Note: the PDK is modified. The flow below ran on IHP SG13G2 with a modified .lib file, in which the cells' delays, pin capacitances and power were randomly rescaled. The results are therefore not those of the original IHP SG13G2. The other PDK files (.lef, .gds, wire RC) are unchanged.

<file path="config.mk">
export PLATFORM = ihp-sg13g2
export DESIGN_NAME = cpu4_bus_memory_flat
export DESIGN_NICKNAME = d
export VERILOG_FILES = /design/src/rtl/cpu4_bus_memory_if.sv /design/src/rtl/cpu4_bus_memory.sv /design/src/flat_wrapper.sv
export SDC_FILE = /design/constraint.sdc
export NUM_CORES = 1
export LEC_CHECK = 0
export ABC_CLOCK_PERIOD_IN_PS = 3200
export BUFFER_PORTS_ARGS = -buffer_cell sg13g2_buf_2
export CAP_MARGIN = 30
export CORE_UTILIZATION = 43
export DETAILED_ROUTE_END_ITERATION = 8
export LIB_FILES = /design/modified/sg13g2_stdcell_typ_1p20V_25C.lib
export MAX_ROUTING_LAYER = Metal4
export SLEW_MARGIN = 20
export SYNTH_ARGS = -nofsm -noshare
export SYNTH_HDL_FRONTEND = slang
export SYNTH_SLANG_ARGS = --single-unit
</file>
<file path="constraint.sdc">
create_clock -name clk -period 3.2 [get_ports clk]
set_input_delay 0.16 -clock clk [delete_from_list [all_inputs] [get_ports clk]]
set_output_delay 0.16 -clock clk [all_outputs]
set_load 0.02 [all_outputs]
</file>
<file path="src/rtl/cpu4_bus_memory_if.sv">
// cpu4_bus_memory_if: CPU bus and host-loader signal bundle for cpu4_bus_memory.
//   master: drives bus_addr/bus_wcyc and load_en/load_valid/load_data.
//   slave : drives bus_rdata, load_ready/load_ptr/load_done, cpu_rst_p, proto_err, wr_count.
interface cpu4_bus_memory_if #(
    parameter int ADDR_W = 7,
    parameter int DATA_W = 4
);
    logic [ADDR_W-1:0] bus_addr;
    logic              bus_wcyc;
    logic [DATA_W-1:0] bus_rdata;
    logic              load_en;
    logic              load_valid;
    logic [DATA_W-1:0] load_data;
    logic              load_ready;
    logic [ADDR_W-1:0] load_ptr;
    logic              load_done;
    logic              cpu_rst_p;
    logic              proto_err;
    logic [7:0]        wr_count;

    modport master (
        output bus_addr, bus_wcyc, load_en, load_valid, load_data,
        input  bus_rdata, load_ready, load_ptr, load_done, cpu_rst_p, proto_err, wr_count
    );

    modport slave (
        input  bus_addr, bus_wcyc, load_en, load_valid, load_data,
        output bus_rdata, load_ready, load_ptr, load_done, cpu_rst_p, proto_err, wr_count
    );
endinterface

</file>
<file path="src/rtl/cpu4_bus_memory.sv">
// cpu4_bus_memory: 128x4 memory responder for the 4-bit CPU bus with host program loader.
//   clk   : system clock, rising edge.
//   rst_n : asynchronous active-low reset; clears memory and all control state.
//   bus   : slave side of cpu4_bus_memory_if (two-phase CPU writes, combinational reads,
//           host load port, CPU reset, sticky protocol error, saturating write counter).
module cpu4_bus_memory #(
    parameter int ADDR_W = 7,
    parameter int DATA_W = 4,
    parameter int DEPTH  = 128
) (
    input logic                clk,
    input logic                rst_n,
    cpu4_bus_memory_if.slave   bus
);
    localparam logic [1:0] S_RUN   = 2'd0;
    localparam logic [1:0] S_WDATA = 2'd1;
    localparam logic [1:0] S_LOAD  = 2'd2;

    logic [1:0]        state_q, state_d;
    logic [ADDR_W-1:0] waddr_q, waddr_d;
    logic [ADDR_W-1:0] load_ptr_q, load_ptr_d;
    logic              load_done_q, load_done_d;
    logic              proto_err_q, proto_err_d;
    logic [7:0]        wr_count_q, wr_count_d;
    logic              cpu_rst_q;
    logic [DATA_W-1:0] mem_q [DEPTH];
    logic              we;
    logic [ADDR_W-1:0] wa;
    logic [DATA_W-1:0] wd;

    always_comb begin
        state_d     = state_q;
        waddr_d     = waddr_q;
        load_ptr_d  = load_ptr_q;
        load_done_d = load_done_q;
        proto_err_d = proto_err_q;
        wr_count_d  = wr_count_q;
        we          = 1'b0;
        wa          = waddr_q;
        wd          = bus.bus_addr[DATA_W-1:0];
        if (state_q == S_LOAD) begin
            if (!bus.load_en) begin
                state_d = S_RUN;
            end else if (bus.load_valid) begin
                we          = 1'b1;
                wa          = load_ptr_q;
                wd          = bus.load_data;
                load_ptr_d  = load_ptr_q + ADDR_W'(1);
                load_done_d = load_done_q | (&load_ptr_q);
            end
        end else if (bus.load_en) begin
            // Load request wins over any bus activity, including a pending data phase.
            state_d     = S_LOAD;
            load_ptr_d  = '0;
            load_done_d = 1'b0;
            wr_count_d  = '0;
        end else if (state_q == S_WDATA) begin
            state_d = S_RUN;
            if (bus.bus_wcyc) begin
                we         = 1'b1;
                wr_count_d = wr_count_q + {7'd0, ~&wr_count_q};
            end else begin
                proto_err_d = 1'b1;
            end
        end else if (bus.bus_wcyc) begin
            waddr_d = bus.bus_addr;
            state_d = S_WDATA;
        end
    end

    always_ff @(posedge clk or negedge rst_n) begin
        if (!rst_n) begin
            state_q     <= S_RUN;
            waddr_q     <= '0;
            load_ptr_q  <= '0;
            load_done_q <= 1'b0;
            proto_err_q <= 1'b0;
            wr_count_q  <= '0;
            cpu_rst_q   <= 1'b1;
        end else begin
            state_q     <= state_d;
            waddr_q     <= waddr_d;
            load_ptr_q  <= load_ptr_d;
            load_done_q <= load_done_d;
            proto_err_q <= proto_err_d;
            wr_count_q  <= wr_count_d;
            cpu_rst_q   <= (state_d == S_LOAD);
        end
    end

    always_ff @(posedge clk or negedge rst_n) begin
        if (!rst_n) begin
            for (int i = 0; i < DEPTH; i++) mem_q[i] <= '0;
        end else if (we) begin
            mem_q[wa] <= wd;
        end
    end

    // Reads are combinational so a write's new value appears only after its edge.
    assign bus.bus_rdata  = (state_q == S_LOAD) ? '0 : mem_q[bus.bus_addr];
    assign bus.load_ready = (state_q == S_LOAD);
    assign bus.load_ptr   = load_ptr_q;
    assign bus.load_done  = load_done_q;
    assign bus.cpu_rst_p  = cpu_rst_q;
    assign bus.proto_err  = proto_err_q;
    assign bus.wr_count   = wr_count_q;
endmodule
</file>
<file path="src/flat_wrapper.sv">
// flat-port wrapper written by rule: the top's interface ports become plain ports
module cpu4_bus_memory_flat 
#(
    parameter int ADDR_W = 7,
    parameter int DATA_W = 4,
    parameter int DEPTH  = 128
)
  (clk, rst_n, bus_bus_addr, bus_bus_wcyc, bus_load_en, bus_load_valid, bus_load_data, bus_bus_rdata, bus_load_ready, bus_load_ptr, bus_load_done, bus_cpu_rst_p, bus_proto_err, bus_wr_count);
  cpu4_bus_memory_if #(.ADDR_W(ADDR_W), .DATA_W(DATA_W)) bus_i ();
  input logic clk;
  input logic rst_n;
  input wire logic [$bits(bus_i.bus_addr)-1:0] bus_bus_addr;
  input wire logic [$bits(bus_i.bus_wcyc)-1:0] bus_bus_wcyc;
  input wire logic [$bits(bus_i.load_en)-1:0] bus_load_en;
  input wire logic [$bits(bus_i.load_valid)-1:0] bus_load_valid;
  input wire logic [$bits(bus_i.load_data)-1:0] bus_load_data;
  output wire logic [$bits(bus_i.bus_rdata)-1:0] bus_bus_rdata;
  output wire logic [$bits(bus_i.load_ready)-1:0] bus_load_ready;
  output wire logic [$bits(bus_i.load_ptr)-1:0] bus_load_ptr;
  output wire logic [$bits(bus_i.load_done)-1:0] bus_load_done;
  output wire logic [$bits(bus_i.cpu_rst_p)-1:0] bus_cpu_rst_p;
  output wire logic [$bits(bus_i.proto_err)-1:0] bus_proto_err;
  output wire logic [$bits(bus_i.wr_count)-1:0] bus_wr_count;
  assign bus_i.bus_addr = bus_bus_addr;
  assign bus_i.bus_wcyc = bus_bus_wcyc;
  assign bus_i.load_en = bus_load_en;
  assign bus_i.load_valid = bus_load_valid;
  assign bus_i.load_data = bus_load_data;
  assign bus_bus_rdata = bus_i.bus_rdata;
  assign bus_load_ready = bus_i.load_ready;
  assign bus_load_ptr = bus_i.load_ptr;
  assign bus_load_done = bus_i.load_done;
  assign bus_cpu_rst_p = bus_i.cpu_rst_p;
  assign bus_proto_err = bus_i.proto_err;
  assign bus_wr_count = bus_i.wr_count;
  cpu4_bus_memory #(.ADDR_W(ADDR_W), .DATA_W(DATA_W), .DEPTH(DEPTH)) u_core (.clk(clk), .rst_n(rst_n), .bus(bus_i));
endmodule
</file>
<file path="ihp-sg13g2_excerpts/config.mk">
# Excerpt of ihp-sg13g2/config.mk
# A value set with ?= is a default, which the design's own settings replace.
export DONT_USE_CELLS += \
sg13g2_lgcp_1 \
sg13g2_sighold \
sg13g2_slgcp_1 \
sg13g2_dfrbp_2
export IO_PLACER_V ?= Metal2
export IO_PLACER_H ?= Metal3
export CORE_MARGIN ?= 17.5
export PLACE_DENSITY ?= 0.65
export MIN_ROUTING_LAYER    ?= Metal2
export MAX_ROUTING_LAYER    ?= Metal5
</file>
<file path="ihp-sg13g2_excerpts/tech.lef">
# Excerpt of ihp-sg13g2/lef/sg13g2_tech.lef
LAYER Metal1
  TYPE ROUTING ;
  DIRECTION HORIZONTAL ;
  PITCH 0.42 ;
  WIDTH 0.16 ;
END Metal1
LAYER Metal2
  TYPE ROUTING ;
  DIRECTION VERTICAL ;
  PITCH 0.48 ;
  WIDTH 0.20 ;
END Metal2
LAYER Metal3
  TYPE ROUTING ;
  DIRECTION HORIZONTAL ;
  PITCH 0.42 ;
  WIDTH 0.20 ;
END Metal3
LAYER Metal4
  TYPE ROUTING ;
  DIRECTION VERTICAL ;
  PITCH 0.48 ;
  WIDTH 0.20 ;
END Metal4
LAYER Metal5
  TYPE ROUTING ;
  DIRECTION HORIZONTAL ;
  PITCH 0.42 ;
  WIDTH 0.20 ;
END Metal5
# Excerpt of ihp-sg13g2/lef/sg13g2_stdcell.lef
SITE CoreSite
  CLASS CORE ;
  SIZE 0.48 BY 3.78 ;
END CoreSite
</file>
<file path="ihp-sg13g2_excerpts/setRC.tcl">
# Excerpt of ihp-sg13g2/setRC.tcl
# kohm/um and pF/um, for estimates until the routed wires are extracted.
set_layer_rc -layer Metal2 -resistance 2.53519E-03 -capacitance 1.69121E-04
set_layer_rc -layer Metal3 -resistance 1.54329E-03 -capacitance 1.82832E-04
set_layer_rc -layer Metal4 -resistance 6.31424E-04 -capacitance 1.66454E-04
set_layer_rc -layer Metal5 -resistance 6.84051E-04 -capacitance 8.57431E-05
set_wire_rc -signal -resistance 2.07259E-03 -capacitance 1.73072E-04
set_wire_rc -clock -resistance 2.48603E-03 -capacitance 1.44812E-04
</file>
<file path="ihp-sg13g2_excerpts/modified/cells.lib">
/* modified .lib: these are not the original PDK's values */
/* Excerpt of the modified library that the flow read. Cells: for some kinds of gate, the type with
   the most instances after synthesis of the first run. It also covers part of the worst setup path
   after synthesis of the first run. Some of that path's arcs have their delay table, with only the
   index points near the path's slews and loads. Where several tables fit an arc's edges, the
   slowest sets its delay; tables that set no delay on this path are left out. Further tables are
   examples, with their first few index points only. Everything else is left out. */
/* /design/modified/sg13g2_stdcell_typ_1p20V_25C.lib (modified) */
library (sg13g2_stdcell_typ_1p20V_25C) {
  delay_model : table_lookup;
  capacitive_load_unit (1,pf);
  leakage_power_unit : "1pW";
  time_unit : "1ns";
  voltage_unit : "1V";
  nom_voltage : 1.2;
  power_lut_template (POWER_7x7ds1) {
    variable_1 : input_transition_time;
    variable_2 : total_output_net_capacitance;
  }
  lu_table_template (TIMING_DELAY_7x7ds1) {
    variable_1 : input_net_transition;
    variable_2 : total_output_net_capacitance;
  }
  power_lut_template (passive_POWER_7x1ds1) {
    variable_1 : input_transition_time;
  }
  cell (sg13g2_a21oi_1) {
    area : 9.072;
    cell_leakage_power : 111.043;
    pin (Y) {
      direction : "output";
      function : "!((A1*A2)+B1)";
      timing () {
        related_pin : "A1";
        timing_sense : negative_unate;
        timing_type : combinational;
        cell_rise (TIMING_DELAY_7x7ds1) {
          index_1 ("0.0186, 0.0966");
          index_2 ("0.001, 0.0234, 0.039");
          values ( \
            "0.059576, 0.226953, 0.341295", \
            "0.0922627, 0.268176, 0.383056" \
          );
        }
      }
    }
    pin (A1) {
      direction : "input";
      capacitance : 0.00352629;
    }
    pin (A2) {
      direction : "input";
      capacitance : 0.0035679;
    }
    pin (B1) {
      direction : "input";
      capacitance : 0.0033676;
    }
  }
  cell (sg13g2_and2_1) {
    area : 9.072;
    cell_leakage_power : 149.995;
    pin (X) {
      direction : "output";
      function : "(A*B)";
      timing () {
        related_pin : "A";
        timing_sense : positive_unate;
        timing_type : combinational;
        cell_rise (TIMING_DELAY_7x7ds1) {
          index_1 ("0.0186, 0.0966, 0.174");
          index_2 ("0.001, 0.0234");
          values ( \
            "0.0623196, 0.126977", \
            "0.092578, 0.15815", \
            "0.112434, 0.178783" \
          );
        }
      }
    }
    pin (A) {
      direction : "input";
      capacitance : 0.00343246;
    }
    pin (B) {
      direction : "input";
      capacitance : 0.00342376;
    }
  }
  cell (sg13g2_buf_2) {
    area : 9.072;
    cell_leakage_power : 225.116;
    pin (X) {
      direction : "output";
      function : "A";
      timing () {
        related_pin : "A";
        timing_sense : positive_unate;
        timing_type : combinational;
        cell_rise (TIMING_DELAY_7x7ds1) {
          index_1 ("0.0186, 0.0966");
          index_2 ("0.0468, 0.078");
          values ( \
            "0.133774, 0.180165", \
            "0.174606, 0.220946" \
          );
        }
      }
    }
    pin (A) {
      direction : "input";
      capacitance : 0.00309073;
    }
  }
  cell (sg13g2_dfrbpq_1) {
    area : 48.9888;
    cell_leakage_power : 525.831;
    pin (Q) {
      direction : "output";
      function : "IQ";
      timing () {
        related_pin : "CLK";
        timing_sense : non_unate;
        timing_type : rising_edge;
        cell_fall (TIMING_DELAY_7x7ds1) {
          index_1 ("0.0186, 0.0966, 0.174");
          index_2 ("0.001, 0.0234, 0.039");
          values ( \
            "0.271542, 0.368048, 0.428967", \
            "0.337733, 0.434461, 0.495621", \
            "0.382232, 0.478908, 0.540001" \
          );
        }
      }
    }
    pin (CLK) {
      direction : "input";
      capacitance : 0.00285277;
      internal_power () {
        rise_power (passive_POWER_7x1ds1) {
          index_1 ("0.0186, 0.0966, 0.174");
          values ( \
            "0.0169016, 0.0163106, 0.016351" \
          );
        }
      }
    }
    pin (D) {
      direction : "input";
      capacitance : 0.00146221;
    }
    pin (RESET_B) {
      direction : "input";
      capacitance : 0.00523926;
    }
    ff (IQ,IQN) {
      clear : "RESET_B'";
      clocked_on : "CLK";
      next_state : "D";
    }
  }
  cell (sg13g2_inv_1) {
    area : 5.4432;
    cell_leakage_power : 93.8748;
    pin (Y) {
      direction : "output";
      function : "!(A)";
    }
    pin (A) {
      direction : "input";
      capacitance : 0.00401443;
    }
  }
  cell (sg13g2_inv_8) {
    area : 18.144;
    pin (Y) {
      direction : "output";
      function : "!(A)";
      timing () {
        related_pin : "A";
        timing_sense : negative_unate;
        timing_type : combinational;
        cell_rise (TIMING_DELAY_7x7ds1) {
          index_1 ("0.0186, 0.0966");
          index_2 ("0.001, 0.1872, 0.312");
          values ( \
            "0.0244975, 0.126942, 0.19212", \
            "0.0450744, 0.190522, 0.258337" \
          );
        }
      }
    }
    pin (A) {
      direction : "input";
      capacitance : 0.031431;
    }
  }
  cell (sg13g2_mux2_1) {
    area : 18.144;
    cell_leakage_power : 187.218;
    pin (X) {
      direction : "output";
      function : "(!S*A0)+(S*A1)";
      timing () {
        related_pin : "S";
        timing_sense : negative_unate;
        timing_type : combinational;
        when : "(A0 * !A1)";
        cell_rise (TIMING_DELAY_7x7ds1) {
          index_1 ("0.0186, 0.0966, 0.174");
          index_2 ("0.001, 0.0234");
          values ( \
            "0.119029, 0.190348", \
            "0.153329, 0.224755", \
            "0.17466, 0.24606" \
          );
        }
      }
      internal_power () {
        related_pin : "S";
        rise_power (POWER_7x7ds1) {
          index_1 ("0.0186, 0.0966, 0.174");
          index_2 ("0.001, 0.0234, 0.039");
          values ( \
            "0.00998445, 0.0104031, 0.0104334", \
            "0.00988397, 0.0102814, 0.0103456", \
            "0.00984965, 0.0101692, 0.010237" \
          );
        }
      }
    }
    pin (A0) {
      direction : "input";
      capacitance : 0.00289177;
    }
    pin (A1) {
      direction : "input";
      capacitance : 0.00299999;
    }
    pin (S) {
      direction : "input";
      capacitance : 0.00525232;
    }
  }
  cell (sg13g2_nand2_1) {
    area : 7.2576;
    cell_leakage_power : 69.8712;
    pin (Y) {
      direction : "output";
      function : "!(A*B)";
    }
    pin (A) {
      direction : "input";
      capacitance : 0.00378057;
    }
    pin (B) {
      direction : "input";
      capacitance : 0.00390134;
    }
  }
  cell (sg13g2_nand2b_2) {
    area : 14.5152;
    pin (Y) {
      direction : "output";
      function : "!(!A_N*B)";
      timing () {
        related_pin : "A_N";
        timing_sense : positive_unate;
        timing_type : combinational;
        cell_fall (TIMING_DELAY_7x7ds1) {
          index_1 ("0.0186, 0.0966");
          index_2 ("0.001, 0.0468");
          values ( \
            "0.0884243, 0.197645", \
            "0.128506, 0.237963" \
          );
        }
      }
    }
    pin (A_N) {
      direction : "input";
      capacitance : 0.00288158;
    }
    pin (B) {
      direction : "input";
      capacitance : 0.00735651;
    }
  }
  cell (sg13g2_nor2_2) {
    area : 10.8864;
    cell_leakage_power : 199.033;
    pin (Y) {
      direction : "output";
      function : "!(A+B)";
      internal_power () {
        related_pin : "B";
        rise_power (POWER_7x7ds1) {
          index_1 ("0.0186, 0.0966, 0.174");
          index_2 ("0.001, 0.0234, 0.039");
          values ( \
            "0.00603257, 0.00717997, 0.00732071", \
            "0.00596403, 0.00637262, 0.0065326", \
            "0.00642814, 0.00627768, 0.00643244" \
          );
        }
      }
    }
    pin (A) {
      direction : "input";
      capacitance : 0.00649972;
    }
    pin (B) {
      direction : "input";
      capacitance : 0.00627684;
    }
  }
  cell (sg13g2_nor2b_2) {
    area : 12.7008;
    pin (Y) {
      direction : "output";
      function : "!(A+!B_N)";
      timing () {
        related_pin : "B_N";
        timing_sense : positive_unate;
        timing_type : combinational;
        cell_rise (TIMING_DELAY_7x7ds1) {
          index_1 ("0.0966, 0.174");
          index_2 ("0.001, 0.0468, 0.078");
          values ( \
            "0.120082, 0.259691, 0.352476", \
            "0.146085, 0.286511, 0.37926" \
          );
        }
      }
    }
    pin (A) {
      direction : "input";
      capacitance : 0.00635225;
    }
    pin (B_N) {
      direction : "input";
      capacitance : 0.00300213;
    }
  }
  cell (sg13g2_o21ai_1) {
    area : 9.072;
    cell_leakage_power : 127.906;
    pin (Y) {
      direction : "output";
      function : "!((A1+A2)*B1)";
      timing () {
        related_pin : "A1";
        timing_sense : negative_unate;
        timing_type : combinational;
        cell_rise (TIMING_DELAY_7x7ds1) {
          index_1 ("0.0186, 0.0966, 0.174");
          index_2 ("0.001, 0.0234, 0.039");
          values ( \
            "0.10962, 0.366748, 0.542814", \
            "0.156371, 0.419892, 0.596422", \
            "0.18677, 0.465375, 0.64255" \
          );
        }
      }
    }
    pin (A1) {
      direction : "input";
      capacitance : 0.00418072;
    }
    pin (A2) {
      direction : "input";
      capacitance : 0.00414234;
    }
    pin (B1) {
      direction : "input";
      capacitance : 0.00397994;
    }
  }
  cell (sg13g2_or2_1) {
    area : 9.072;
    cell_leakage_power : 95.3628;
    pin (X) {
      direction : "output";
      function : "(A+B)";
      timing () {
        related_pin : "A";
        timing_sense : positive_unate;
        timing_type : combinational;
        cell_rise (TIMING_DELAY_7x7ds1) {
          index_1 ("0.0186, 0.0966");
          index_2 ("0.001, 0.0234, 0.039");
          values ( \
            "0.0704584, 0.152926, 0.207217", \
            "0.116913, 0.200035, 0.254393" \
          );
        }
      }
    }
    pin (A) {
      direction : "input";
      capacitance : 0.00234531;
    }
    pin (B) {
      direction : "input";
      capacitance : 0.00218226;
    }
  }
  cell (sg13g2_xnor2_1) {
    area : 14.5152;
    cell_leakage_power : 192.819;
    pin (Y) {
      direction : "output";
      function : "!(A^B)";
      timing () {
        related_pin : "A";
        timing_sense : non_unate;
        timing_type : combinational;
        cell_rise (TIMING_DELAY_7x7ds1) {
          index_1 ("0.0186, 0.0966, 0.174");
          index_2 ("0.001, 0.0234, 0.039");
          values ( \
            "0.0908415, 0.311313, 0.461499", \
            "0.136836, 0.365034, 0.515828", \
            "0.165409, 0.411433, 0.56353" \
          );
        }
      }
    }
    pin (A) {
      direction : "input";
      capacitance : 0.00579044;
    }
    pin (B) {
      direction : "input";
      capacitance : 0.00524096;
    }
  }
}
</file>
Results with the modified .lib:
Yosys cells after proc, flatten, opt, wreduce, memory -nomap -nowiden
Index checks and enable logic that the tools add are counted.

cells by class
  add/subtract/negate cells = 2
  multiplexer cells = 35
  equal/unequal tests = 4
  bitwise logic cells = 7
  reduce and logical (&&, ||, !) cells = 10
  magnitude comparators = 3

operator list
  kind                 count
  $bwmux 512           1
  $mux 7               7
  $bmux 4 s7           1
  $demux 4 s7          1
  $mux 4               7
  $mux 8               3
  $ge 8x8->1 const B   2
  $not 7->8            2
  $mux 1               10
  $mux 2               5
  $add 8x1->8          1
  $lt 8x1->1 const B   1
  $reduce_and 4->1     2
  $reduce_and 8->1     1
  $add 7x1->7 const B  1
  $reduce_and 7->1     1
  $eq 2x2->1 const B   2
  $not 1->1            4
  $reduce_bool 2->1    2
  $reduce_and 3->1     1
  $eq 2x1->1 const B   1
  $ne 2x2->1 const B   1
  $reduce_and 2->1     1
  $logic_and 1x1->1    1
  2 further kinds      2

word-level totals
  register bits after elaboration = 539
  logic and storage cells = 196

Depth between registers and ports, before layout
Gate-level depths: netlist of the first run.

  word-level depth = 9
  gate-level depth with buffers = 13
  gate-level depth less buffers = 8

Least setup slack after synthesis of the first run
OpenSTA, ideal clock, no wires.

  path type = reg2reg
  start = register u_core.state_q[0]
  end = register u_core.mem_q[484] (netlist bit)
  arrival = 1719 ps
  data required time = 2985 ps
  library setup time = 215 ps
  stages on the path, launching flop included = 13
  slack = 1265 ps
  clock period less this slack = 1935 ps
  cell sequence = dfrbpq_1 buf_8 nand2b_2 buf_8 inv_8 nand3_1 buf_4 buf_8 buf_4 mux2_1 buf_2 nor2b_2 mux2_1

between the ends
  cells in the longest elaborated chain, start to end = 8
  elaborated cells on any way between the ends = 14
  classes of those cells = 2 x order compare; 2 x eq/ne; 8 x mux; 1 x bitwise; 1 x reduce/logical

ends and longest elaborated chain
  item                                                                   line                   RTL
  start, declared                                                        cpu4_bus_memory.sv:19  logic [1:0] state_q, state_d;
  start signal, assigned                                                 cpu4_bus_memory.sv:81  state_q <= state_d;
  $eq 2x2->1 *                                                           --
  via bus_load_ready                                                     flat_wrapper.sv:18     output wire logic [$bits(bus_i.load_ready)-1:0] bus_load_ready;
  $mux 7                                                                 cpu4_bus_memory.sv:41  if (state_q == S_LOAD) begin
  $not 7->8 (not written as such)                                        cpu4_bus_memory.sv:95  mem_q[wa] <= wd;
  $ge 8x8->1 (not written as such) / $lt 8x1->1 (equally long branches)  cpu4_bus_memory.sv:95
  $logic_and 1x1->1 (not written as such)                                cpu4_bus_memory.sv:95
  $mux 4 (not written as such)                                           cpu4_bus_memory.sv:95
  $demux 4 s7                                                            cpu4_bus_memory.sv:95
  $bwmux 512                                                             cpu4_bus_memory.sv:95
  end signal, assigned by index                                          cpu4_bus_memory.sv:95
  end, declared                                                          cpu4_bus_memory.sv:26  logic [DATA_W-1:0] mem_q [DEPTH];

The timed path passes the listed nets; every way through them passes the cells marked *.
A chain may end at the register's enable or synchronous reset.

Worst setup path in the final report of the first run
  start = register u_core.state_q[0]
  end = register u_core.mem_q[287] (netlist bit)

between the ends
  cells in the longest elaborated chain, start to end = 8
  elaborated cells on any way between the ends = 14
  classes of those cells = 2 x order compare; 2 x eq/ne; 8 x mux; 1 x bitwise; 1 x reduce/logical

ends and longest elaborated chain
  item                                                                   line
  $eq 2x2->1                                                             cpu4_bus_memory.sv:41
  $mux 7                                                                 cpu4_bus_memory.sv:41
  $not 7->8 (not written as such)                                        cpu4_bus_memory.sv:95
  $ge 8x8->1 (not written as such) / $lt 8x1->1 (equally long branches)  cpu4_bus_memory.sv:95
  $logic_and 1x1->1 (not written as such)                                cpu4_bus_memory.sv:95
  $mux 4 (not written as such)                                           cpu4_bus_memory.sv:95
  $demux 4 s7                                                            cpu4_bus_memory.sv:95
  $bwmux 512                                                             cpu4_bus_memory.sv:95

Several ways; a longest one is shown, not always the timed one.

The excerpt's cells in the synthesized netlist of the first run
instances and area
  library cell      count  area (um2)
  mux2_1            551    9997.3
  dfrbpq_1          539    26405.0
  nor2_2            89     968.9
  buf_2             74     671.3
  a21oi_1           39     353.8
  nand2_1           35     254.0
  nand2b_2          34     493.5
  o21ai_1           25     226.8
  and2_1            12     108.9
  inv_1             9      49.0
  or2_1             6      54.4
  nor2b_2           5      63.5
  xnor2_1           4      58.1
  inv_8             1      18.1
  other types (24)  421    8080.4
  total             1844   47803.1

Cell delays on the worst setup path before layout of the first run
OpenSTA, ideal clock, no wires.

launch
  path type = reg2reg
  clock arrival at the launching flip-flop = 0.0000 ns

arc by arc
  library cell  timing arc  edge in and out  input slew (ns)  load (pF)  arc delay (ns)
  dfrbpq_1      CLK to Q    rise to fall     0.0000           0.0099     0.2942
  buf_8         A to X      fall to fall     0.0706           0.0260     0.1025
  nand2b_2      A_N to Y    fall to fall     0.0286           0.0099     0.1149
  buf_8         A to X      fall to fall     0.0490           0.0529     0.1017
  inv_8         A to Y      fall to rise     0.0382           0.0382     0.0523
  nand3_1       C to Y      rise to fall     0.0454           0.0042     0.0898
  buf_4         A to X      fall to fall     0.0688           0.0284     0.1120
  buf_8         A to X      fall to fall     0.0400           0.0406     0.0925
  buf_4         A to X      fall to fall     0.0332           0.0438     0.1051
  mux2_1        S to X      fall to rise     0.0507           0.0031     0.1400
  buf_2         A to X      rise to rise     0.0380           0.0472     0.1445
  nor2b_2       B_N to Y    rise to rise     0.1113           0.0212     0.1867
  mux2_1        S to X      rise to fall     0.1132           0.0015     0.1833

at the end point
  arrival = 1.7195 ns
  data required time = 2.9846 ns
  slack = 1.2652 ns

Results with the modified .lib:
==> flow_metrics.py, run 1 <==
metrics = {
    "logic_synthesis": {
        "synth_top_area_cell": "dfrbpq_1",
        "synth_seq_cells": 539,
        "synth_area_per_cell_um2": 25.9,
        "syn-num-nets": 1860,
        "synth_area_leaders": "dfrbpq_1 55%, mux2_1 21%, mux4_1 10%",
        "ys_seq_area_share_pct": 55.2,
        "synthSimpleGateAreaFrac_pct": 7.02,
        "synth.top_cell.area_share_pct": 55.2,
        "synthFlopType": "dfrbpq_1",
        "synth-compound-area-share_pct": 2.10,
        "synth_comb_area_leader": "multiplexers",
        "syn_inst": 1844,
        "yosysUniqueCellTypes": 38,
        "yosys_warnings": 1,
        "yosys.area_share.xor_xnor_pct": 0.213,
        "synth_mux_area_share_pct": 31.1,
        "syn-cell-area_mm2": 0.0478,
    },
    "finish": {
        "fillerInstances": 5719,
        "syn_to_final_growth_pct": 10.7,
        "num_antenna_cells": 0,
        "fin_nets": 2109,
        "drive_gt1_share_pct": 15.3,
    },
    "drt": {
        "wl_per_cell_um": 44.6,
        "top_layer": "Metal4",
        "drc": 0,
        "drtPass1Iterations": 4,
        "wl_metal4_um": 1990,
        "avgViaCountPerCell": 7.48,
        "metal2_length_um": 45900,
        "antenna_left": 0,
        "drt-total-wl_um": 93800,
        "wl_metal3_um": 45900,
        "drt_iter0_drc": 818,
        "vias": 15700,
    },
    "setup_path": {
        "start_kind": "register",
        "crit_arrival_ns": 3.12,
        "reg2reg_setup_slack_ns": 0.24,
        "reg2regPathDepth": 10,
        "reg2reg_from": "u_core.state_q[0]",
        "crit_type": "reg -> reg",
        "r2r-end": "u_core.mem_q[287]",
        "cp-end-kind": "register",
        "crit_required_ns": 3.36,
        "crit_fanout": 8,
    },
    "timing": {
        "max_freq_ghz": 0.338,
        "rsz0062_at_grt": "no",
        "worstMarginPinSlew_ns": 0.855,
        "whs_ns": 0.0633,
        "slew_viol_final": 0,
        "finClkSkew_ns": 0.0283,
        "period_needed_ns": 2.96,
        "finalSetupViolations": 0,
        "fin_ws_ns": 0.237,
        "slew_headroom_pct": 65.9,
        "finalCritPeriodShare_pct": 92.6,
        "finalHoldViolations": 0,
        "drv_fanout": 1,
        "tns_ns": 0,
    },
    "power": {
        "ir_worst_vdd_mv": 6.56,
        "leakage_uw": 5.43,
        "power_density_mw_per_mm2": 456,
        "totalPowerFinal_uw": 24100,
    },
    "clock_tree": {
        "cts_hold_buf": 0,
        "cts_buffer_depth": 3,
        "clock_sinks": 539,
        "cts_root_buf": "buf_16",
        "clock_latency_ns": 0.41,
        "clk_pin_slew_worst_paths_ns": 0.03,
        "cts_tree": "done",
        "ctsHtreeMaxLevel": 4,
        "numCtsBuffers": 85,
    },
    "floorplan": {
        "num_rows": 87,
        "die_w_um": 368,
        "die_h_um": 368,
        "n_tap_cell": 0,
        "core_mm2": 0.110,
        "start_util_pct": 43.6,
        "ios": 39,
        "die_area_mm2": 0.136,
    },
    "hold_path": {
        "hold_start": "bus_bus_wcyc",
        "hold_class": "in -> reg",
        "min_to": "u_core.state_q[1]",
        "min_path_cells": 2,
    },
    "place": {
        "dp_slack_ns": 0.267,
        "place_hpwl_um": 70100,
        "port_buffers": 38,
        "gp_congestion": 0.589,
    },
    "global_routing": {
        "antenna_found_initial": 0,
        "grt_max_degree": 17,
        "overflow": 0,
        "grt_pass1_vias": 17500,
        "grt_pass1_wl_um": 139000,
        "track_usage_pct": 12.3,
    },
    "run_status": {
        "outcome": "finished, violations left",
        "failed_checks": "max-fanout violations",
    },
    "job": {
        "drv_cap": 0,
    },
}
-- cells in the final DEF (no fill, tap or decap), types with 3 or more instances in the layout --
cell type	instances
buf_16	97
buf_8	3
nand2b_2	34
buf_2	78
and4_1	5
a221oi_1	7
and2_1	12
nor2b_2	5
nor2_2	89
mux4_1	128
or2_1	6
inv_1	9
nand4_1	7
nor4_1	9
a22oi_1	25
a21o_1	4
buf_4	5
nor2b_1	11
nand2b_1	25
nand3_1	18
nand2_1	35
nor3_1	24
buf_1	253
mux2_1	551
and3_1	3
xnor2_1	4
a21oi_1	38
nor2_1	39
xor2_1	3
o21ai_1	25
dfrbpq_1	539
-- worst max-delay path: stages (launching register included) --
cell and delay, ns:
dfrbpq_1 0.41, nand2b_2 0.24, inv_8 0.08, nand3_1 0.26, buf_1 0.26, buf_1 0.25
mux2_1 0.41, buf_1 0.20, buf_1 0.23, buf_1 0.25, mux2_1 0.15
-- stage by stage --
stage               util [%]  std cells  instance area, um2
floorplan                  -       1844               47800
global placement        44.3       2006               48500
detailed placement      44.3       2006               48500
CTS                     48.3       2104               52900
global route            48.3       2104               52900
finish                  48.3       2104               52900
-- routing by layer --
layer	up-vias	track usage (%)
Metal1	7789	-
Metal2	7661	20.3
Metal3	295	15.8
Metal4	0	0.0278
Metal5	-	-
-- final cells by class --
cell class	count	area (um2)	area share [%]
timing repair buffer	339	2690	5.08
inverter	11	74.4	0.141
clock inverter	1	10.9	0.0206
clock buffer	97	4400	8.31
sequential	539	26400	49.9
multi-input combinational	1117	19300	36.5
-- cells in the mapped netlist (7+ instances only) --
master	number
a21oi_1	39
a221oi_1	7
a22oi_1	25
and2_1	12
buf_1	40
buf_2	74
buf_4	53
buf_8	9
dfrbpq_1	539
inv_1	9
mux2_1	551
mux4_1	128
nand2_1	35
nand2b_1	25
nand2b_2	34
nand3_1	18
nand4_1	7
nor2_1	39
nor2_2	89
nor2b_1	11
nor3_1	24
nor4_1	9
o21ai_1	25
-- state kept, by name (all words and copies together), names as in the netlist --
signal                flops
u_core.bus.load_done      1
u_core.waddr_q            7
u_core.bus.load_ptr       7
u_core.state_q            2
u_core.bus.wr_count       8
u_core.bus.proto_err      1
u_core.bus.cpu_rst_p      1
u_core.mem_q            512
-- how the worst max path moves through the flow --
stage	start	to	cells after the start
5_1_grt	u_core.state_q[0]	u_core.mem_q[287]	10
4_1_cts	u_core.state_q[0]	u_core.mem_q[432]	10
6_report	u_core.state_q[0]	u_core.mem_q[287]	10
2_1_floorplan	u_core.state_q[0]	u_core.mem_q[484]	12
3_5_place_dp	u_core.state_q[0]	u_core.mem_q[434]	10
3_3_place_gp	u_core.state_q[0]	u_core.mem_q[432]	10
-- logic make-up (layout without fill, tap and decap cells) --
kind of cell / Yosys count / in the layout
flip-flops: 539 / 539
AND/OR/NAND/NOR: 331 / 331
buffers and inverters: 188 / 448
XOR/XNOR: 7 / 7
AO/OA/AOI/OAI: 100 / 100
multiplexers: 679 / 679
-- power by group --
part / total, uW / switching [uW] / internal [uW]
logic: 1250 / 589 / 663
clock network: 7950 / 2270 / 5670
registers: 14900 / 156 / 14800
-- timing repair --
item | 4_1_cts | 5_1_grt
setup endpoints to repair | 0 | 3
gates resized for setup | 0 | 1
setup buffers | 0 | 0
Power figures use the tool's default switching activity.
==> inputs of run 2 (changes only) <==
Settings changed: PLACE_DENSITY set to 0.61.
Results with the modified .lib:
==> flow_metrics.py, run 2 (synthesized netlist as in run 1, its figures left out) <==
metrics = {
    "clock_tree": {
        "clk_pin_slew_worst_paths_ns": 0.03,
        "clock_latency_ns": 0.38,
        "ctsHtreeMaxLevel": 4,
        "cts_setup_buffers": 0,
        "cts_tree": "done",
        "clock_sinks": 539,
        "numCtsBuffers": 85,
        "cts_buffer_depth": 3,
        "cts_root_buf": "buf_16",
    },
    "setup_path": {
        "crit_required_ns": 3.37,
        "start_kind": "register",
        "cp-end-kind": "register",
        "reg2regPathDepth": 10,
        "crit_arrival_ns": 3.19,
        "crit_fanout": 8,
        "crit_type": "reg -> reg",
    },
    "power": {
        "ir_worst_vdd_mv": 4.12,
        "power_density_mw_per_mm2": 456,
        "leakage_uw": 5.41,
    },
    "finish": {
        "num_antenna_cells": 0,
        "syn_to_final_growth_pct": 10.7,
        "fin_util_pct": 48.3,
        "fillerInstances": 5745,
        "layout_commonest_cell": "mux2_1",
        "fin_nets": 2103,
        "largest-register": "u_core.mem_q",
        "layout_common_cells": "551 x mux2_1, 539 x dfrbpq_1, 238 x buf_1, 128 x mux4_1, 97 x buf_16",
        "final_area_mm2": 0.0529,
        "largest_reg_flops": 512,
        "finalNonFillerCells": 2098,
        "drive_gt1_share_pct": 15.7,
    },
    "floorplan": {
        "die_h_um": 368,
        "start_util_pct": 43.6,
        "num_rows": 87,
        "die_w_um": 368,
        "n_tap_cell": 0,
        "ios": 39,
        "core_mm2": 0.110,
        "die_area_mm2": 0.136,
    },
    "timing": {
        "rsz0062_at_grt": "no",
        "period_needed_ns": 3.02,
        "slew_viol_final": 0,
        "finalSetupViolations": 0,
        "finalCritPeriodShare_pct": 94.5,
        "slew_headroom_pct": 62.0,
        "drv_fanout": 1,
        "tns_ns": 0,
        "finalHoldViolations": 0,
        "worstMarginPinSlew_ns": 0.953,
        "max_freq_ghz": 0.331,
        "whs_ns": 0.0759,
        "finClkSkew_ns": 0.0104,
    },
    "global_routing": {
        "antenna_found_initial": 0,
        "grt_pass1_vias": 17700,
        "grt_pass1_wl_um": 140000,
        "grt_max_degree": 17,
        "track_usage_pct": 12.5,
        "overflow": 0,
    },
    "drt": {
        "drtPass1Iterations": 5,
        "avgViaCountPerCell": 7.51,
        "drt-total-wl_um": 94600,
        "drc": 0,
        "wl_per_cell_um": 45.1,
        "antenna_left": 0,
        "vias": 15700,
        "drt_iter0_drc": 793,
    },
    "hold_path": {
        "min_path_cells": 2,
        "hold_class": "in -> reg",
    },
    "place": {
        "port_buffers": 38,
        "gp_congestion": 0.598,
        "dp_cells": 1999,
        "placed_area_mm2": 0.0485,
        "place_hpwl_um": 70600,
    },
    "run_status": {
        "outcome": "finished, violations left",
        "failed_checks": "max-fanout violations",
    },
    "job": {
        "drv_cap": 0,
    },
}
-- run 2: changes by cell type in the layout (fill, tap and decap cells not counted) --
cell,before,now
buf_1,253,238
dlygate4sd3_1,0,1
buf_2,78,82
buf_8,3,4
buf_4,5,8
-- run 2: where the power goes --
part / switching [uW] / total [uW] / internal, uW
logic: 589 / 1250 / 662
registers: 153 / 14900 / 14800
clock network: 2280 / 7960 / 5670
total: 3020 / 24100 / 21100
-- run 2: metal layers --
metal / wire, um / track usage [%] / vias to the layer above
Metal1: - / - / 7783
Metal2: 46000 / 20.1 / 7733
Metal3: 47000 / 16.2 / 233
Metal4: 1700 / 0.0866 / 0
Metal5: 0 / - / -
-- run 2: final timing paths --
kind / from / slack, ns / endpoint
worst max-delay path: u_core.state_q[0] / 0.18 / u_core.mem_q[45]
worst min-delay path: bus_load_en / 0.08 / u_core.bus.wr_count[3]
worst max register to register: u_core.state_q[0] / 0.18 / u_core.mem_q[45]
worst min register to register: u_core.mem_q[72] / 0.49 / u_core.mem_q[72]
max in group asynchronous: rst_n / 1.89 / u_core.mem_q[500]
min in group asynchronous: rst_n / 0.16 / u_core.mem_q[447]
-- run 2: through the flow --
| step | total power [uW] | worst slack, ns |
|---|---|---|
| floorplan | 15900 | 1.27 |
| global route | 24500 | 0.0156 |
| global placement | 16300 | 0.327 |
| detailed placement | 16300 | 0.221 |
| finish | 24100 | 0.175 |
| CTS | 24200 | 0.192 |
-- run 2: critical path: stages (launching register included) --
cell	delay (ns)
dfrbpq_1	0.42
nand2b_2	0.32
inv_8	0.10
nand3_1	0.31
buf_1	0.25
buf_1	0.22
mux2_1	0.33
buf_1	0.29
buf_1	0.21
buf_1	0.21
mux2_1	0.14
-- run 2: cell type report --
cell class,instances,area (um2),share of cell area [%]
clock buffers,97,4400,8.31
flip-flops and latches,539,26400,49.9
inverters,11,74.4,0.141
multi-input cells,1117,19300,36.5
repair buffers,333,2700,5.10
clock inverters,1,10.9,0.0206
-- run 2: timing repair --
item	4_1_cts	5_1_grt
hold endpoints to repair	1	0
hold buffers	1	0
gates resized for setup	0	1
setup endpoints to repair	0	5
==> inputs of run 3 (changes only) <==
Settings changed: RECOVER_POWER set to 25.
Results with the modified .lib:
==> flow_metrics.py, run 3 (synthesized netlist as in run 1, its figures left out) <==
metrics = {
    "global_routing": {
        "grt_pass1_vias": 17700,
        "grt_max_degree": 17,
        "antenna_found_initial": 0,
        "overflow": 0,
        "grt_pass1_wl_um": 140000,
        "track_usage_pct": 12.5,
    },
    "clock_tree": {
        "cts_buffer_depth": 3,
        "clock_sinks": 539,
        "cts_root_buf": "buf_16",
        "clock_latency_ns": 0.38,
        "cts_tree": "done",
        "ctsHtreeMaxLevel": 4,
        "clk_pin_slew_worst_paths_ns": 0.03,
        "cts_setup_buffers": 0,
        "numCtsBuffers": 85,
    },
    "setup_path": {
        "cp.depth": 10,
        "cp-end-kind": "register",
        "crit_fanout": 8,
        "slowest_delay_ns": 0.42,
        "crit_required_ns": 3.37,
        "reg2reg_from": "u_core.state_q[0]",
        "cp_slowest_cell": "dfrbpq_1",
        "start_kind": "register",
        "crit_arrival_ns": 3.21,
        "reg2regPathDepth": 10,
        "r2r-end": "u_core.mem_q[45]",
        "worst-path-buf-inv": 6,
        "reg2reg_setup_slack_ns": 0.16,
        "crit_type": "reg -> reg",
        "crit_path_end": "u_core.mem_q[45]",
        "worstPathCellList": "nand2b_2, inv_8, nand3_1, buf_1, buf_1, mux2_1, buf_1, buf_1, buf_1, mux2_1",
        "path_common_cell": "buf_1",
        "crit_family": "buffers and inverters",
        "crit_path_start": "u_core.state_q[0]",
    },
    "timing": {
        "finalHoldViolations": 0,
        "period_needed_ns": 3.04,
        "finalCritPeriodShare_pct": 95.0,
        "max_freq_ghz": 0.329,
        "finalSetupViolations": 0,
        "worstMarginPinSlew_ns": 0.942,
        "fin_ws_ns": 0.160,
        "tns_ns": 0,
        "rsz0062_at_grt": "no",
        "finClkSkew_ns": 0.0104,
        "slew_headroom_pct": 62.4,
        "slew_viol_final": 0,
        "drv_fanout": 1,
    },
    "finish": {
        "layout_common_cells": "551 x mux2_1, 539 x dfrbpq_1, 245 x buf_1, 128 x mux4_1, 97 x buf_16",
        "num_antenna_cells": 0,
        "fin_util_pct": 48.3,
        "largest_reg_flops": 512,
        "layout_commonest_cell": "mux2_1",
        "fin_nets": 2103,
        "drive_gt1_share_pct": 15.3,
        "final_area_mm2": 0.0529,
        "largest-register": "u_core.mem_q",
        "syn_to_final_growth_pct": 10.7,
    },
    "drt": {
        "wl_metal3_um": 47000,
        "vias": 15800,
        "drc": 0,
        "top_layer": "Metal4",
        "drtPass1Iterations": 4,
        "metal2_length_um": 46200,
        "avgViaCountPerCell": 7.52,
        "wl_per_cell_um": 45.1,
        "drt_iter0_drc": 738,
        "antenna_left": 0,
        "wl_metal4_um": 1520,
        "drt-total-wl_um": 94700,
    },
    "power": {
        "netSwitchingPower_uw": 3030,
        "pwr-share-seq_pct": 61.9,
        "netSwitchingFraction_pct": 12.5,
        "power_density_mw_per_mm2": 456,
        "clkPwrFrac_pct": 33.0,
        "comb_power_share_pct": 5.2,
        "leakage_uw": 5.41,
        "intPower_uw": 21100,
        "ir_worst_vdd_mv": 4.11,
    },
    "floorplan": {
        "die_area_mm2": 0.136,
        "num_rows": 87,
        "start_util_pct": 43.6,
        "ios": 39,
        "core_mm2": 0.110,
        "die_h_um": 368,
        "n_tap_cell": 0,
        "die_w_um": 368,
    },
    "place": {
        "port_buffers": 38,
        "placed_area_mm2": 0.0485,
        "place_hpwl_um": 70600,
        "dp_slack_ns": 0.221,
        "gp_congestion": 0.598,
    },
    "run_status": {
        "outcome": "finished, violations left",
        "failed_checks": "max-fanout violations",
    },
    "job": {
        "drv_cap": 0,
    },
    "hold_path": {
        "hold_class": "in -> reg",
    },
}
==> run 3: routing by layer <==
layer / track usage (%) / vias up
Metal5: - / -
Metal4: 0.0866 / 0
Metal3: 16.2 / 236
Metal2: 20.1 / 7755
Metal1: - / 7786
==> run 3: area by class of cell <==
type	instances	area [um2]
Fill cell	5750	56600
Sequential cell	539	26400
Multi-Input combinational cell	1117	19300
Clock buffer	97	4400
Timing Repair Buffer	333	2680
Inverter	11	74.4
Clock inverter	1	10.9
==> run 3: per-stage QoR <==
stage          instances  power (uW)  hold slack (ns)
5_1_grt             2098       24500           0.0541
4_1_cts             2098       24200           0.0219
2_1_floorplan       1844       15900            0.308
3_3_place_gp        1999       16300            0.433
6_report            2098       24200            0.111
3_5_place_dp        1999       16300            0.435
==> run 3: timing repair <==
action                                  CTS  global route
endpoints found under the setup margin    0             5
hold endpoints to repair                  1             0
gates resized for setup                   0             1
hold buffers                              1             0
==> run 3: how the worst min path moves through the flow <==
| stage | startpoint | end | slack [ns] | depth (start not counted) |
|---|---|---|---|---|
| after global routing | bus_bus_addr[6] | u_core.waddr_q[6] | 0.05 | 2 |
| after floorplan | bus_bus_wcyc | u_core.state_q[1] | 0.31 | 1 |
| after detailed placement | bus_bus_wcyc | u_core.state_q[1] | 0.44 | 2 |
| after CTS | bus_load_en | u_core.bus.wr_count[3] | 0.02 | 2 |
| after global placement | bus_bus_wcyc | u_core.state_q[1] | 0.43 | 2 |
| final | bus_bus_addr[6] | u_core.waddr_q[6] | 0.11 | 2 |
==> run 3: power by group through the flow <==
stage                     Clock [uW]  Combinational, uW  Sequential, uW
after floorplan                    0                937           15000
after global routing            8230               1330           15000
after global placement             0               1240           15000
after CTS                       7990               1250           14900
final                           7960               1250           14900
after detailed placement           0               1250           15100
==> run 3: worst register-to-register path: cells and delay by family, from the launching register on <==
| family | cells | stage delay [ns] |
|---|---|---|
| AND/OR/NAND/NOR | 2 | 0.63 |
| buffers and inverters | 6 | 1.30 |
| flip-flops | 1 | 0.42 |
| multiplexers | 2 | 0.48 |
